===== src/rtl/booth_mul_ctrl.sv =====
// booth_mul_ctrl: sequential radix-2 Booth multiply controller (MiniSRC MUL).
// Time-shares an external 64-bit adder, one add/sub/pass per cycle.
//
// Ports:
//   clk, rst_n        clock, synchronous active-low reset
//   start             request, sampled only in IDLE
//   signed_op         1 = two's complement operands, 0 = unsigned
//   mcand, mplier     operands, sampled with start
//   busy              high in RUN and DONE
//   done              one-cycle pulse, hi/lo valid
//   hi, lo            upper / lower halves of the product
//   add_a, add_b      operands driven to the external adder
//   add_cin           carry-in driven to the external adder
//   add_sum           combinational sum returned by the external adder
//
// WIDTH must satisfy 2*WIDTH <= 64.
module booth_mul_ctrl #(
    parameter int WIDTH = 32
) (
    input  logic             clk,
    input  logic             rst_n,
    input  logic             start,
    input  logic             signed_op,
    input  logic [WIDTH-1:0] mcand,
    input  logic [WIDTH-1:0] mplier,
    output logic             busy,
    output logic             done,
    output logic [WIDTH-1:0] hi,
    output logic [WIDTH-1:0] lo,
    output logic [63:0]      add_a,
    output logic [63:0]      add_b,
    output logic             add_cin,
    input  logic [63:0]      add_sum
);

    localparam int PW = 2 * WIDTH;
    localparam int CW = $clog2(WIDTH + 2);

    // Product is taken modulo 2^(2*WIDTH); bits above are forced to zero.
    localparam logic [63:0] PMASK =
        (PW >= 64) ? {64{1'b1}} : ((64'd1 << PW) - 64'd1);

    typedef enum logic [1:0] {
        IDLE = 2'd0,
        RUN  = 2'd1,
        DONE = 2'd2
    } state_t;

    state_t          state;
    state_t          state_nxt;

    logic [63:0]     acc;
    logic [63:0]     md;
    logic [WIDTH:0]  mq;
    logic            q_prev;
    logic [CW-1:0]   count;
    logic [CW-1:0]   iter;

    logic            q_cur;
    logic            last_step;
    logic [63:0]     sum_masked;
    logic [63:0]     md_load;
    logic [WIDTH:0]  mq_load;
    logic [CW-1:0]   iter_load;

    assign q_cur      = mq[count];
    assign sum_masked = add_sum & PMASK;

    // Signed operands are extended with their sign bit; unsigned
    // operands get a zero extension bit and one extra Booth step so the
    // top multiplier bit is never interpreted as a sign.
    assign md_load = signed_op
        ? {{(64 - WIDTH){mcand[WIDTH-1]}}, mcand}
        : {{(64 - WIDTH){1'b0}}, mcand};
    assign mq_load   = {signed_op & mplier[WIDTH-1], mplier};
    assign iter_load = signed_op ? CW'(WIDTH) : CW'(WIDTH + 1);

    always_comb begin
        state_nxt = state;
        busy      = 1'b0;
        done      = 1'b0;
        add_a     = 64'd0;
        add_b     = 64'd0;
        add_cin   = 1'b0;
        last_step = 1'b0;
        unique case (state)
            IDLE: begin
                if (start) begin
                    state_nxt = RUN;
                end
            end
            RUN: begin
                busy  = 1'b1;
                add_a = acc;
                unique case ({q_cur, q_prev})
                    2'b01: begin
                        add_b = md;
                    end
                    2'b10: begin
                        add_b   = ~md;
                        add_cin = 1'b1;
                    end
                    default: begin
                        add_b = 64'd0;
                    end
                endcase
                if (count == iter - CW'(1)) begin
                    last_step = 1'b1;
                    state_nxt = DONE;
                end
            end
            DONE: begin
                busy      = 1'b1;
                done      = 1'b1;
                state_nxt = IDLE;
            end
            default: begin
                state_nxt = IDLE;
            end
        endcase
    end

    always_ff @(posedge clk) begin
        if (!rst_n) begin
            state <= IDLE;
        end else begin
            state <= state_nxt;
        end
    end

    always_ff @(posedge clk) begin
        if (!rst_n) begin
            acc    <= 64'd0;
            md     <= 64'd0;
            mq     <= '0;
            q_prev <= 1'b0;
            count  <= '0;
            iter   <= '0;
            hi     <= '0;
            lo     <= '0;
        end else begin
            if (state == IDLE && start) begin
                acc    <= 64'd0;
                md     <= md_load;
                mq     <= mq_load;
                q_prev <= 1'b0;
                count  <= '0;
                iter   <= iter_load;
            end else if (state == RUN) begin
                acc    <= sum_masked;
                md     <= md << 1;
                q_prev <= q_cur;
                count  <= count + CW'(1);
                if (last_step) begin
                    hi <= sum_masked[PW-1:WIDTH];
                    lo <= sum_masked[WIDTH-1:0];
                end
            end
        end
    end

endmodule


===== config.mk =====
export PLATFORM = asap7
export DESIGN_NAME = booth_mul_ctrl
export DESIGN_NICKNAME = d
export VERILOG_FILES = /design/src/rtl/booth_mul_ctrl.sv
export SDC_FILE = /design/constraint.sdc
export NUM_CORES = 1
export LEC_CHECK = 0
export BUFFER_PORTS_ARGS = -buffer_cell BUFx2_ASAP7_75t_R
export CORE_MARGIN = 1.5
export CORE_UTILIZATION = 40
export CORNER = BC
export DETAILED_ROUTE_END_ITERATION = 8
export PLACE_DENSITY_LB_ADDON = 0.12
export SLEW_MARGIN = 25
export SYNTH_ARGS = -nofsm -noshare
export SYNTH_HDL_FRONTEND = slang
export SYNTH_SLANG_ARGS = --single-unit

===== constraint.sdc =====
# times in ps, capacitances in fF
create_clock -name clk -period 410 [get_ports clk]
set_input_delay 102.5 -clock clk [delete_from_list [all_inputs] [get_ports clk]]
set_output_delay 102.5 -clock clk [all_outputs]
set_load 0.5 [all_outputs]

==> results of run 1 <==
through the flow:
step           setup slack, ps  cells  power (mW)  setup TNS [ps]
3_3_place_gp              22.9   1761        1.49               0
2_1_floorplan             64.9   1398        1.40               0
3_5_place_dp              16.3   1761        1.50               0
4_1_cts                  -40.7   1826        2.24           -2487
6_report                 -40.8   1828        2.23           -2443
5_1_grt                  -51.9   1828        2.29           -3235
how the worst max path moves through the flow:
stage                        start         to
after CTS                 count[1]  add_b[47]
after global routing      count[1]  add_b[19]
after detailed placement  count[0]  add_b[50]
after floorplan           count[0]  add_b[32]
after global placement    count[0]  add_b[46]
final                     count[1]  add_b[48]
cell type report:
class,count,share of cell area [%]
inverter,212,4.51
clock buffer,51,3.43
tap,154,2.18
multi-input combinational,799,41.8
timing repair buffer,374,14.5
sequential,236,33.4
clock inverter,2,0.0708
cell usage in the layout, fill, tap and decap left out, drive strengths merged, types with 4 or more instances in the layout:
master | netlist | final
AOI211 | 33 | 33
AND3 | 12 | 12
DFFHQN | 236 | 236
NOR2 | 70 | 70
AND2 | 10 | 10
AND5 | 65 | 65
AO22 | 30 | 30
BUF | 151 | 425
OR3 | 70 | 70
NAND2 | 103 | 103
OR2 | 15 | 15
INV | 212 | 214
OA21 | 35 | 35
OA211 | 173 | 173
AO21 | 134 | 134
AO221 | 31 | 31
OR5 | 4 | 4
state kept, by name (all words and copies together), names as in the netlist:
name and cells:
state 2, iter 2, lo 32, md 64, q_prev 1, mq 33, acc 64, hi 32
count 6
cells in the mapped netlist (all sizes together), types with 2 or more instances:
library cell  number  area, µm²
OR4                2      0.204
OR2               15       1.31
OR3               70       6.12
AOI211            33       5.77
OAI22              2      0.292
AO22              30       3.94
AND2              10      0.875
BUF              151       11.8
NOR2              70       6.12
DFFHQN           236       68.8
OA211            173       20.2
AO21             134       12.6
XNOR2              2      0.321
NAND2            103       9.07
OA21              35       3.57
OAI21              3      0.350
AND3              12       1.05
INV              212       9.27
AO221             31       4.52
OR5                4      0.467
AND5              65       7.58
power breakdown:
group	internal (mW)	switching (mW)	total [mW]
sequential	0.963	0.0537	1.02
clock	0.416	0.327	0.743
combinational	0.230	0.236	0.466
total	1.61	0.617	2.23
per-layer routing:
layer / GRT usage [%] / vias up / wire, µm
M7: 0 / - / 0
M6: 0 / 0 / 0
M5: 2.86 / 0 / 242
M4: 4.40 / 228 / 537
M3: 18.2 / 842 / 2160
M2: 21.2 / 7426 / 1770
M1: - / 5400 / -
worst reg2reg max path, stage delays in order (launching register included):
cell                  delay, ps
DFFHQNx1_ASAP7_75t_R         62
AND2x2_ASAP7_75t_R           49
BUFx6f_ASAP7_75t_R           29
NAND2x1_ASAP7_75t_R          53
BUFx6f_ASAP7_75t_R           30
OA211x2_ASAP7_75t_R          77
cell families (layout without fill, tap and decap cells):
| group | after synthesis | in the layout | synth area share, % |
|---|---|---|---|
| xor+xnor | 3 | 3 | 0.275 |
| simple gates | 353 | 353 | 18.9 |
| flops | 236 | 236 | 39.3 |
| compound gates | 443 | 443 | 29.4 |
| buf+inv | 363 | 639 | 12.1 |
repair_timing:
| action | in CTS | in global routing |
|---|---|---|
| pin swaps | 9 | 1 |
| endpoints found under the hold margin | 0 | 0 |
| hold buffers | 0 | 0 |
| setup endpoints to repair | 65 | 65 |
| gates cloned | 6 | 2 |
| setup buffers | 6 | 0 |
| resized for setup | 49 | 5 |
==> run metrics, run 1 <==
outcome=finished, violations left; violations in the final reports=setup timing; buffers from clock root to sink, at most=3; reg-to-reg critical path startpoint=state[1]; Cells after Synth=1398; TritonCTS clock tree=done; vias per cell=roughly 7.6; total number of vias=13896; path type of the worst setup path=register to output port; fraction of registers with async set/reset=0%; Total Routing Usage GR=9.50%; share of the clock period used by the worst path=110%; number of clock buffers inserted by TritonCTS=29; worst clock skew on the final layout=5.76 ps; number of violations of the max-capacitance limit=0; DRT iter0 DRCs=434; Synth Cell Area=175 µm²; WP depth=10; combined flip-flop and latch cell area=68.9 µm²; Multi-input gate area=about 86 µm²; share of the core filled with cells in the final layout=47.4%; unrepaired setup endpoints after global routing=true; average footprint of a synthesized cell=0.125 µm²; Final setup viols=65; pins over their slew limit=0; Worst path top cell family by delay=simple AND/OR/NAND/NOR gates; post-synth net total=1530; total number of placement rows=77; Area growth syn-to-layout=17.8%; critical path peak fanout=6; routed length per instance=around 2.6 µm; Final Routed Wirelength=4720 µm; Warnings, synthesis=1; arrival time reported for the critical path endpoint=348 ps; largest net degree at the start of global routing=87; Top FF cell, synth=DFFHQNx1_ASAP7_75t_R; maximum vdd ir drop=3.48 mV; Tightest Hold Check Type=register to register; Clk Latency, worst-skew pair=77 ps; starting utilization of the core area=around two fifths; number of distinct library cell variants in the gate-level netlist after synthesis=30; sinks on the clock net=236; Slew headroom=about 30%; fraction of layout cells with a size suffix above 1=~44%; maximum clock frequency=about 2200 MHz; clock-pin transition on the worst setup and hold timing paths=between 10 and 15 ps; grt total ovfl=0; worst path required time=between 300 and 400 ps; final net count=1784; measured slew at the worst slew-check pin=around 220 ps; die area=about 570 µm²; slowest library cell on the worst path=DFFHQNx2_ASAP7_75t_R; fillcell total=2354; Worst path max stage delay=53 ps; count of input and output buffers=326; number of search-and-repair iterations in the first detailed-routing pass=5; detailed placement HPWL=about 3200 µm; post-synthesis sequential area ratio=between 30% and 40%; wire length of the first global-routing pass=about 7000 µm; die boundary width=~24 µm; worst hold-check slack=approximately 39 ps; count of buffer and inverter cells on the critical path=4; LEAKAGE=131 nW; number of I/O pins=~330; startpoint of the lowest-slack hold path=iter[5]; Detail Route Antenna Nets=0; count of cells along the worst hold path=1; area of the core=approximately 430 µm²; last weighted congestion value of the routability-driven placer=approximately 0.56; total placed instance area=around 200 µm²; DRC=0; minimum setup slack among reg-to-reg paths=97 ps; flops & latches, synth=236; critical path capture point type=output port; shortest clock period the worst path allows after layout=451 ps; number of antenna repair diodes=0; DIE HEIGHT=~24 µm; PD cells=10800 mW/mm²; CP Cell Sequence=BUFx3, OA211x2, OR4x1, OA211x2, OR3x2, BUFx6f, BUFx12f, AND5x2, AO21x2, BUFx3; hold-critical path endpoint=iter[5]; root buffer selected by CTS=BUFx4_ASAP7_75t_R; final cell area excluding filler cells=about 210 µm²; kind of launch point of the worst setup path=register; reg-to-reg endpoint=lo[11]; setup ws final=-40.8 ps; number of global-route vias before repair=between 10000 and 15000; final hold vios=0; # H-tree levels=1; cell depth of the worst flop-to-flop path=5
No activity file was read; power rests on OpenSTA's default activity.
==> inputs of run 2 (changes only) <==
--- a/config.mk
+++ b/config.mk
@@ -8,5 +8,5 @@
 export BUFFER_PORTS_ARGS = -buffer_cell BUFx2_ASAP7_75t_R
 export CORE_MARGIN = 1.5
-export CORE_UTILIZATION = 40
+export CORE_UTILIZATION = 50
 export CORNER = BC
 export DETAILED_ROUTE_END_ITERATION = 8
==> constraint.sdc (replaced) <==
# times in ps, capacitances in fF
create_clock -name clk -period 410 [get_ports clk]
set_input_delay 41 -clock clk [delete_from_list [all_inputs] [get_ports clk]]
set_output_delay 41 -clock clk [all_outputs]
set_load 0.5 [all_outputs]
==> run metrics, run 2 (synthesis gave the netlist of run 1 again) <==
root buffer selected by CTS=BUFx4_ASAP7_75t_R; setup ws final=-0.931 ps (+39.9 ps); number of global-route vias before repair=13406 (+6.2%); Worst path max stage delay=50 ps (-3 ps); fraction of layout cells with a size suffix above 1=49.2% (+5.2 points); count of input and output buffers=326 (unchanged); sinks on the clock net=236 (unchanged); Clk Latency, worst-skew pair=75 ps (-2 ps); CP Cell Sequence=BUFx6f, NAND2x1, OA211x2, OR5x1, AND4x1, OA21x2, BUFx12f, AND5x2, AO21x2, BUFx2; most common cell after layout, fill and taps aside=BUFx2_ASAP7_75t_R; final net count=1965 (+10%); DRT iter0 DRCs=470 (+8.3%); critical path peak fanout=63 (+57); last weighted congestion value of the routability-driven placer=0.583 (+3.6%); minimum setup slack among reg-to-reg paths=118 ps (+21 ps); clock-pin transition on the worst setup and hold timing paths=14 ps (+2 ps); wire length of the first global-routing pass=7040 µm (+0.14%); DRC=0 (unchanged); final cell area excluding filler cells=217 µm² (+5.2%); Final setup viols=2 (-97%); total placed instance area=194 µm² (-0.72%); unrepaired setup endpoints after global routing=false; leading cell types in the layout, fill and taps excluded=534 x BUFx2_ASAP7_75t_R, 233 x DFFHQNx1_ASAP7_75t_R, 210 x INVx1_ASAP7_75t_R; slowest library cell on the worst path=DFFHQNx2_ASAP7_75t_R; routed length per instance=2.30 µm (-11%); number of violations of the max-capacitance limit=0 (unchanged); maximum clock frequency=2430 MHz (+9.7%); maximum vdd ir drop=2.80 mV (-20%); LEAKAGE=135 nW (+3.2%); largest net degree at the start of global routing=67 (-23%); # H-tree levels=1 (unchanged); vias per cell=7.40 (-2.7%); Total Negative Setup Slacks=-1.22 ps (+2442 ps); PD cells=10500 mW/mm² (-3.0%); share of the clock period used by the worst path=100% (-9.7 points); Tightest Hold Check Type=input pin to register; violations in the final reports=setup timing; number of search-and-repair iterations in the first detailed-routing pass=4 (-1); outcome=finished, violations left; measured slew at the worst slew-check pin=196 ps (-27.6 ps); worst path required time=369 ps (+61 ps); Detail Route Antenna Nets=0 (unchanged); pins over their slew limit=0 (unchanged); number of antenna repair diodes=0 (unchanged); critical path capture point type=output port; number of clock buffers inserted by TritonCTS=28 (-3.4%); total number of vias=14719 (+5.9%); die boundary width=21.7 µm (-9.2%); share of the core filled with cells in the final layout=63.2% (+16 points); Final Routed Wirelength=4580 µm (-3.0%); DIE HEIGHT=21.7 µm (-9.2%); final hold vios=0 (unchanged); area of the core=343 µm² (-21%); shortest clock period the worst path allows after layout=411 ps (-39.9 ps); Multi-input gate area=85.4 µm² (-0.91%); grt total ovfl=0 (unchanged); fillcell total=1838 (-22%); die area=471 µm² (-18%); total number of placement rows=68 (-12%); buffers from clock root to sink, at most=3 (unchanged); starting utilization of the core area=51.0% (+11 points); Slew headroom=38.7% (+8.6 points); path type of the worst setup path=register to output port; worst clock skew on the final layout=5.87 ps (+0.103 ps); detailed placement HPWL=3030 µm (-4.7%); TritonCTS clock tree=done; Area growth syn-to-layout=23.9%; number of I/O pins=327 (unchanged); largest registers=acc (64), md (64), mq (33); kind of launch point of the worst setup path=register; arrival time reported for the critical path endpoint=370 ps (+22 ps); Total Routing Usage GR=11.1% (+1.6 points); combined flip-flop and latch cell area=68.9 µm² (unchanged)
run 2: cell types whose count changed in the layout (fill, tap and decap cells not counted), moves of 2 or more:
cell                 before  now
BUFx4f_ASAP7_75t_R       13   10
AND5x2_ASAP7_75t_R        6    2
AND5x1_ASAP7_75t_R       59   63
INVx3_ASAP7_75t_R         2    0
BUFx2_ASAP7_75t_R       322  534
BUFx3_ASAP7_75t_R        39   19
BUFx6f_ASAP7_75t_R       17    9
BUFx12f_ASAP7_75t_R       4    1
run 2: cell type report:
cell class	instances	area share (%)
Multi-Input combinational cell	799	39.4
Clock buffer	49	3.34
Tap cell	136	1.83
Inverter	212	4.29
Sequential cell	236	31.8
Clock inverter	1	0.0538
Timing Repair Buffer	556	19.3
run 2: routing by layer:
metal,vias up,GRT usage [%],share of wire (%),wire length [µm]
M1,5760,-,-,-
M2,7737,25.3,38,1720
M3,1003,21.3,45,2070
M4,219,4.61,13,573
M5,0,3.12,4.6,211
M6,0,0,0,0
M7,-,0,0,0
run 2: power by group:
part	switching, mW	internal (mW)	leakage [nW]	total, mW
Clock	0.319	0.438	6.18	0.758
Combinational	0.241	0.256	90.4	0.497
Sequential	0.0550	0.963	38.5	1.02
Total	0.615	1.66	135	2.27
run 2: what timing repair did:
item                                   4_1_cts  5_1_grt
setup endpoints to repair                   63       49
resized for setup                            7       11
hold buffers                               197        1
setup buffers                                4        1
endpoints found under the hold margin      163        1
gates cloned                                 0        1
pin swaps                                    0        2
run 2: worst paths after layout:
check / cells past startpoint / endpoint / start
hold / removal: 5 / md[15] / mcand[15]
setup reg to reg: 6 / md[46] / state[0]
hold reg to reg: 1 / iter[5] / iter[5]
setup / recovery: 10 / add_b[50] / count[1]
run 2: critical path: cells and delay by family (launching register included):
family / cells / cell delay (ps)
AO/OA/AOI/OAI: 3 / 68
buffers and inverters: 3 / 55
flip-flops: 1 / 50
AND/OR/NAND/NOR: 4 / 94
run 2: metrics by stage:
stage               setup WS [ps]  hold slack, ps  power (mW)  instances
detailed placement           40.7            39.5        1.49       1735
finish                     -0.931            4.09        2.27       1989
global placement             45.6            40.0        1.49       1735
global route                 1.63            1.12        2.33       1989
CTS                          6.96           0.628        2.27       1986
floorplan                     126            37.7        1.40       1398
==> inputs of run 3 (changes only) <==
ABC_AREA = 1   (was not set)
==> run metrics, run 3 <==
outcome=completed; starting utilization of the core area=51.1% (+0.073 points); number of clock buffers inserted by TritonCTS=27 (-3.6%); final hold vios=0 (unchanged); worst path required time=369 ps (about the same); DIE HEIGHT=22.3 µm (+2.6%); PD cells=9570 mW/mm² (-8.7%); worst clock skew on the final layout=6.58 ps (+0.711 ps); area share of the leading cell type in the synthesized netlist=37.1% (-2.3 points); largest net degree at the start of global routing=129 (+93%); CP Cell Sequence=BUFx6f, INVx8, NOR2x1, OAI21x1, AOI21x1, OAI21x1, AOI21x1, OAI21x1, AOI21x1, BUFx6f, BUFx6f, OAI21x1, NOR2x1, BUFx2; Area contributors post-synth=DFFHQNx1_ASAP7_75t_R 37%, OAI21x1_ASAP7_75t_R 9.3%, AOI21x1_ASAP7_75t_R 9.0%; shortest clock period the worst path allows after layout=396 ps (-14.6 ps); critical path capture point type=output port; most common cell after layout, fill and taps aside=BUFx2_ASAP7_75t_R; buffers from clock root to sink, at most=3 (unchanged); Total Routing Usage GR=11.1% (-0.047 points); count of input and output buffers=326 (unchanged); hold-critical path endpoint=lo[22]; Detail Route Antenna Nets=0 (unchanged); Area growth syn-to-layout=26.2%; pins over their slew limit=0 (unchanged); Slew headroom=33.5% (-5.2 points); Warnings, synthesis=1 (unchanged); TritonCTS clock tree=done; most area-hungry cell type in the Yosys netlist=DFFHQNx1_ASAP7_75t_R; startpoint of the lowest-slack hold path=add_sum[22]; list of most frequent post-synthesis cells=236 x DFFHQNx1_ASAP7_75t_R, 213 x INVx1_ASAP7_75t_R, 165 x NOR2x1_ASAP7_75t_R; area of the core=363 µm² (+5.9%); Clk Latency, worst-skew pair=76 ps (about the same); total number of vias=15089 (+2.5%); largest registers=acc (64), md (64), mq (33); flops & latches, synth=236 (unchanged); maximum vdd ir drop=2.89 mV (+3.3%); reg-to-reg endpoint=hi[14]; number of search-and-repair iterations in the first detailed-routing pass=4 (unchanged); total number of placement rows=70 (+2.9%); leading cell types in the layout, fill and taps excluded=632 x BUFx2_ASAP7_75t_R, 235 x DFFHQNx1_ASAP7_75t_R, 211 x INVx1_ASAP7_75t_R; critical path peak fanout=19 (-70%); path type of the worst setup path=register to output port; vias per cell=6.87 (-7.2%); share of the clock period used by the worst path=96.7% (-3.6 points); average footprint of a synthesized cell=0.124 µm² (-0.55%); slowest library cell on the worst path=DFFHQNx2_ASAP7_75t_R; grt total ovfl=0 (unchanged); reg-to-reg critical path startpoint=count[2]; number of antenna repair diodes=0 (unchanged); # H-tree levels=1 (unchanged); DP Cell Count=1847 (+6.5%); clock-pin transition on the worst setup and hold timing paths=12 ps (about the same); Final Routed Wirelength=4720 µm (+3.2%); detailed placement HPWL=3160 µm (+4.3%); most common cell in the netlist=DFFHQNx1_ASAP7_75t_R; Final setup viols=0 (-2); fillcell total=1896 (+3.2%); number of distinct library cell variants in the gate-level netlist after synthesis=27 (-10%); post-synthesis sequential area ratio=37.1% (-2.3 points); measured slew at the worst slew-check pin=213 ps (+16.7 ps); Total Negative Setup Slacks=0 ps (+1.22 ps); arrival time reported for the critical path endpoint=355 ps (-15 ps); LEAKAGE=135 nW (+0.16%); sinks on the clock net=236 (unchanged); Power, Total=2.24 mW (-1.4%); wire length of the first global-routing pass=7400 µm (+5.1%); cell depth of the worst flop-to-flop path=9 (+3); number of I/O pins=327 (unchanged); Worst path max stage delay=48 ps (-2 ps); count of cells along the worst hold path=5 (unchanged); Cells after Synth=1491 (+6.7%); DRC=0 (unchanged); post-route insts no fill=2197 (+10%); unrepaired setup endpoints after global routing=false; Tightest Hold Check Type=input pin to register; root buffer selected by CTS=BUFx4_ASAP7_75t_R; crit-path most repeated cell=OAI21x1_ASAP7_75t_R; kind of launch point of the worst setup path=register; maximum clock frequency=2520 MHz (+3.7%); final net count=2173 (+11%); number of violations of the max-capacitance limit=0 (unchanged); minimum setup slack among reg-to-reg paths=102 ps (-16 ps); die boundary width=22.3 µm (+2.6%); fraction of layout cells with a size suffix above 1=44.0% (-5.2 points); Synth Cell Area=186 µm² (+6.1%); post-synth net total=1623 (+6.1%); last weighted congestion value of the routability-driven placer=0.569 (-2.5%); fraction of registers with async set/reset=0% (unchanged); Top FF cell, synth=DFFHQNx1_ASAP7_75t_R; die area=496 µm² (+5.2%); DRT iter0 DRCs=332 (-29%); routed length per instance=2.15 µm (-6.6%); number of global-route vias before repair=14239 (+6.2%)
==> run 3: cell types whose count changed after synthesis, moves of 65 or more <==
| cell | delta |
|---|---|
| AND5x1_ASAP7_75t_R | -65 |
| OAI21x1_ASAP7_75t_R | +145 |
| NOR2x1_ASAP7_75t_R | +95 |
| AOI21x1_ASAP7_75t_R | +142 |
| OR3x1_ASAP7_75t_R | -70 |
| OA211x2_ASAP7_75t_R | -141 |
| NAND2x1_ASAP7_75t_R | -69 |
==> run 3: timing repair <==
item	CTS	global route
hold buffers	279	19
endpoints found under the setup margin	39	62
resized for setup	2	7
endpoints found under the hold margin	193	27
pin swaps	0	2
setup buffers	0	4
cloned	0	2
==> run 3: layout make-up <==
cell class | instances | area [µm²] | share of cell area, %
repair buffers | 656 | 49.3 | 21.1
well taps | 140 | 4.08 | 1.74
inverters | 214 | 9.49 | 4.05
flip-flops and latches | 236 | 68.8 | 29.4
multi-input cells | 906 | 95.8 | 40.9
clock inverters | 1 | 0.117 | 0.0498
clock buffers | 44 | 6.44 | 2.75
==> run 3: kinds of logic after synthesis <==
kind of cell | count (synthesis) | share of synthesized area, %
buffers and inverters | 350 | 11.5
AO/OA/AOI/OAI | 562 | 35.1
flip-flops | 236 | 37.1
AND/OR/NAND/NOR | 342 | 16.2
XOR/XNOR | 1 | 0.0865
==> run 3: how the worst max path moves through the flow <==
stage,startpoint,end,slack [ps],cells after the start
finish,count[0],add_b[9],14,14
global route,count[0],add_b[9],0.4,14
CTS,count[0],add_b[15],1,13
detailed placement,count[0],add_b[4],75,13
global placement,count[0],add_b[7],84,13
floorplan,count[0],add_b[14],156,14
==> run 3: per-layer routing <==
| metal | routed length (µm) | vias to the layer above | GRT usage, % |
|---|---|---|---|
| M7 | 0 | - | 0 |
| M6 | 0 | 0 | 0 |
| M5 | 239 | 2 | 3.38 |
| M4 | 532 | 227 | 4.68 |
| M3 | 2190 | 866 | 21.1 |
| M2 | 1770 | 7985 | 25.0 |
| M1 | - | 6009 | - |
==> run 3: critical path: cells and delay by family (launching register included) <==
kind / cells / cell delay, ps
compound gates: 7 / 95
buf+inv: 5 / 91
flops: 1 / 48
simple gates: 2 / 23
==> run 3: per-stage QoR <==
stage / util (%) / hold slack [ps] / cell area [µm²] / setup slack [ps]
floorplan: - / 35.1 / 186 / 156
global placement: 56.3 / 35.9 / 205 / 83.7
detailed placement: 56.3 / 36.2 / 205 / 75.0
CTS: 63.7 / 0.00974 / 232 / 1.14
global route: 64.4 / -0.00285 / 234 / 0.443
finish: 64.4 / 4.77 / 234 / 13.7
==> run 3: report_power, final <==
group	total, mW	switching, mW	internal [mW]
clock	0.706	0.315	0.391
combinational	0.542	0.277	0.265
sequential	0.992	0.0513	0.941
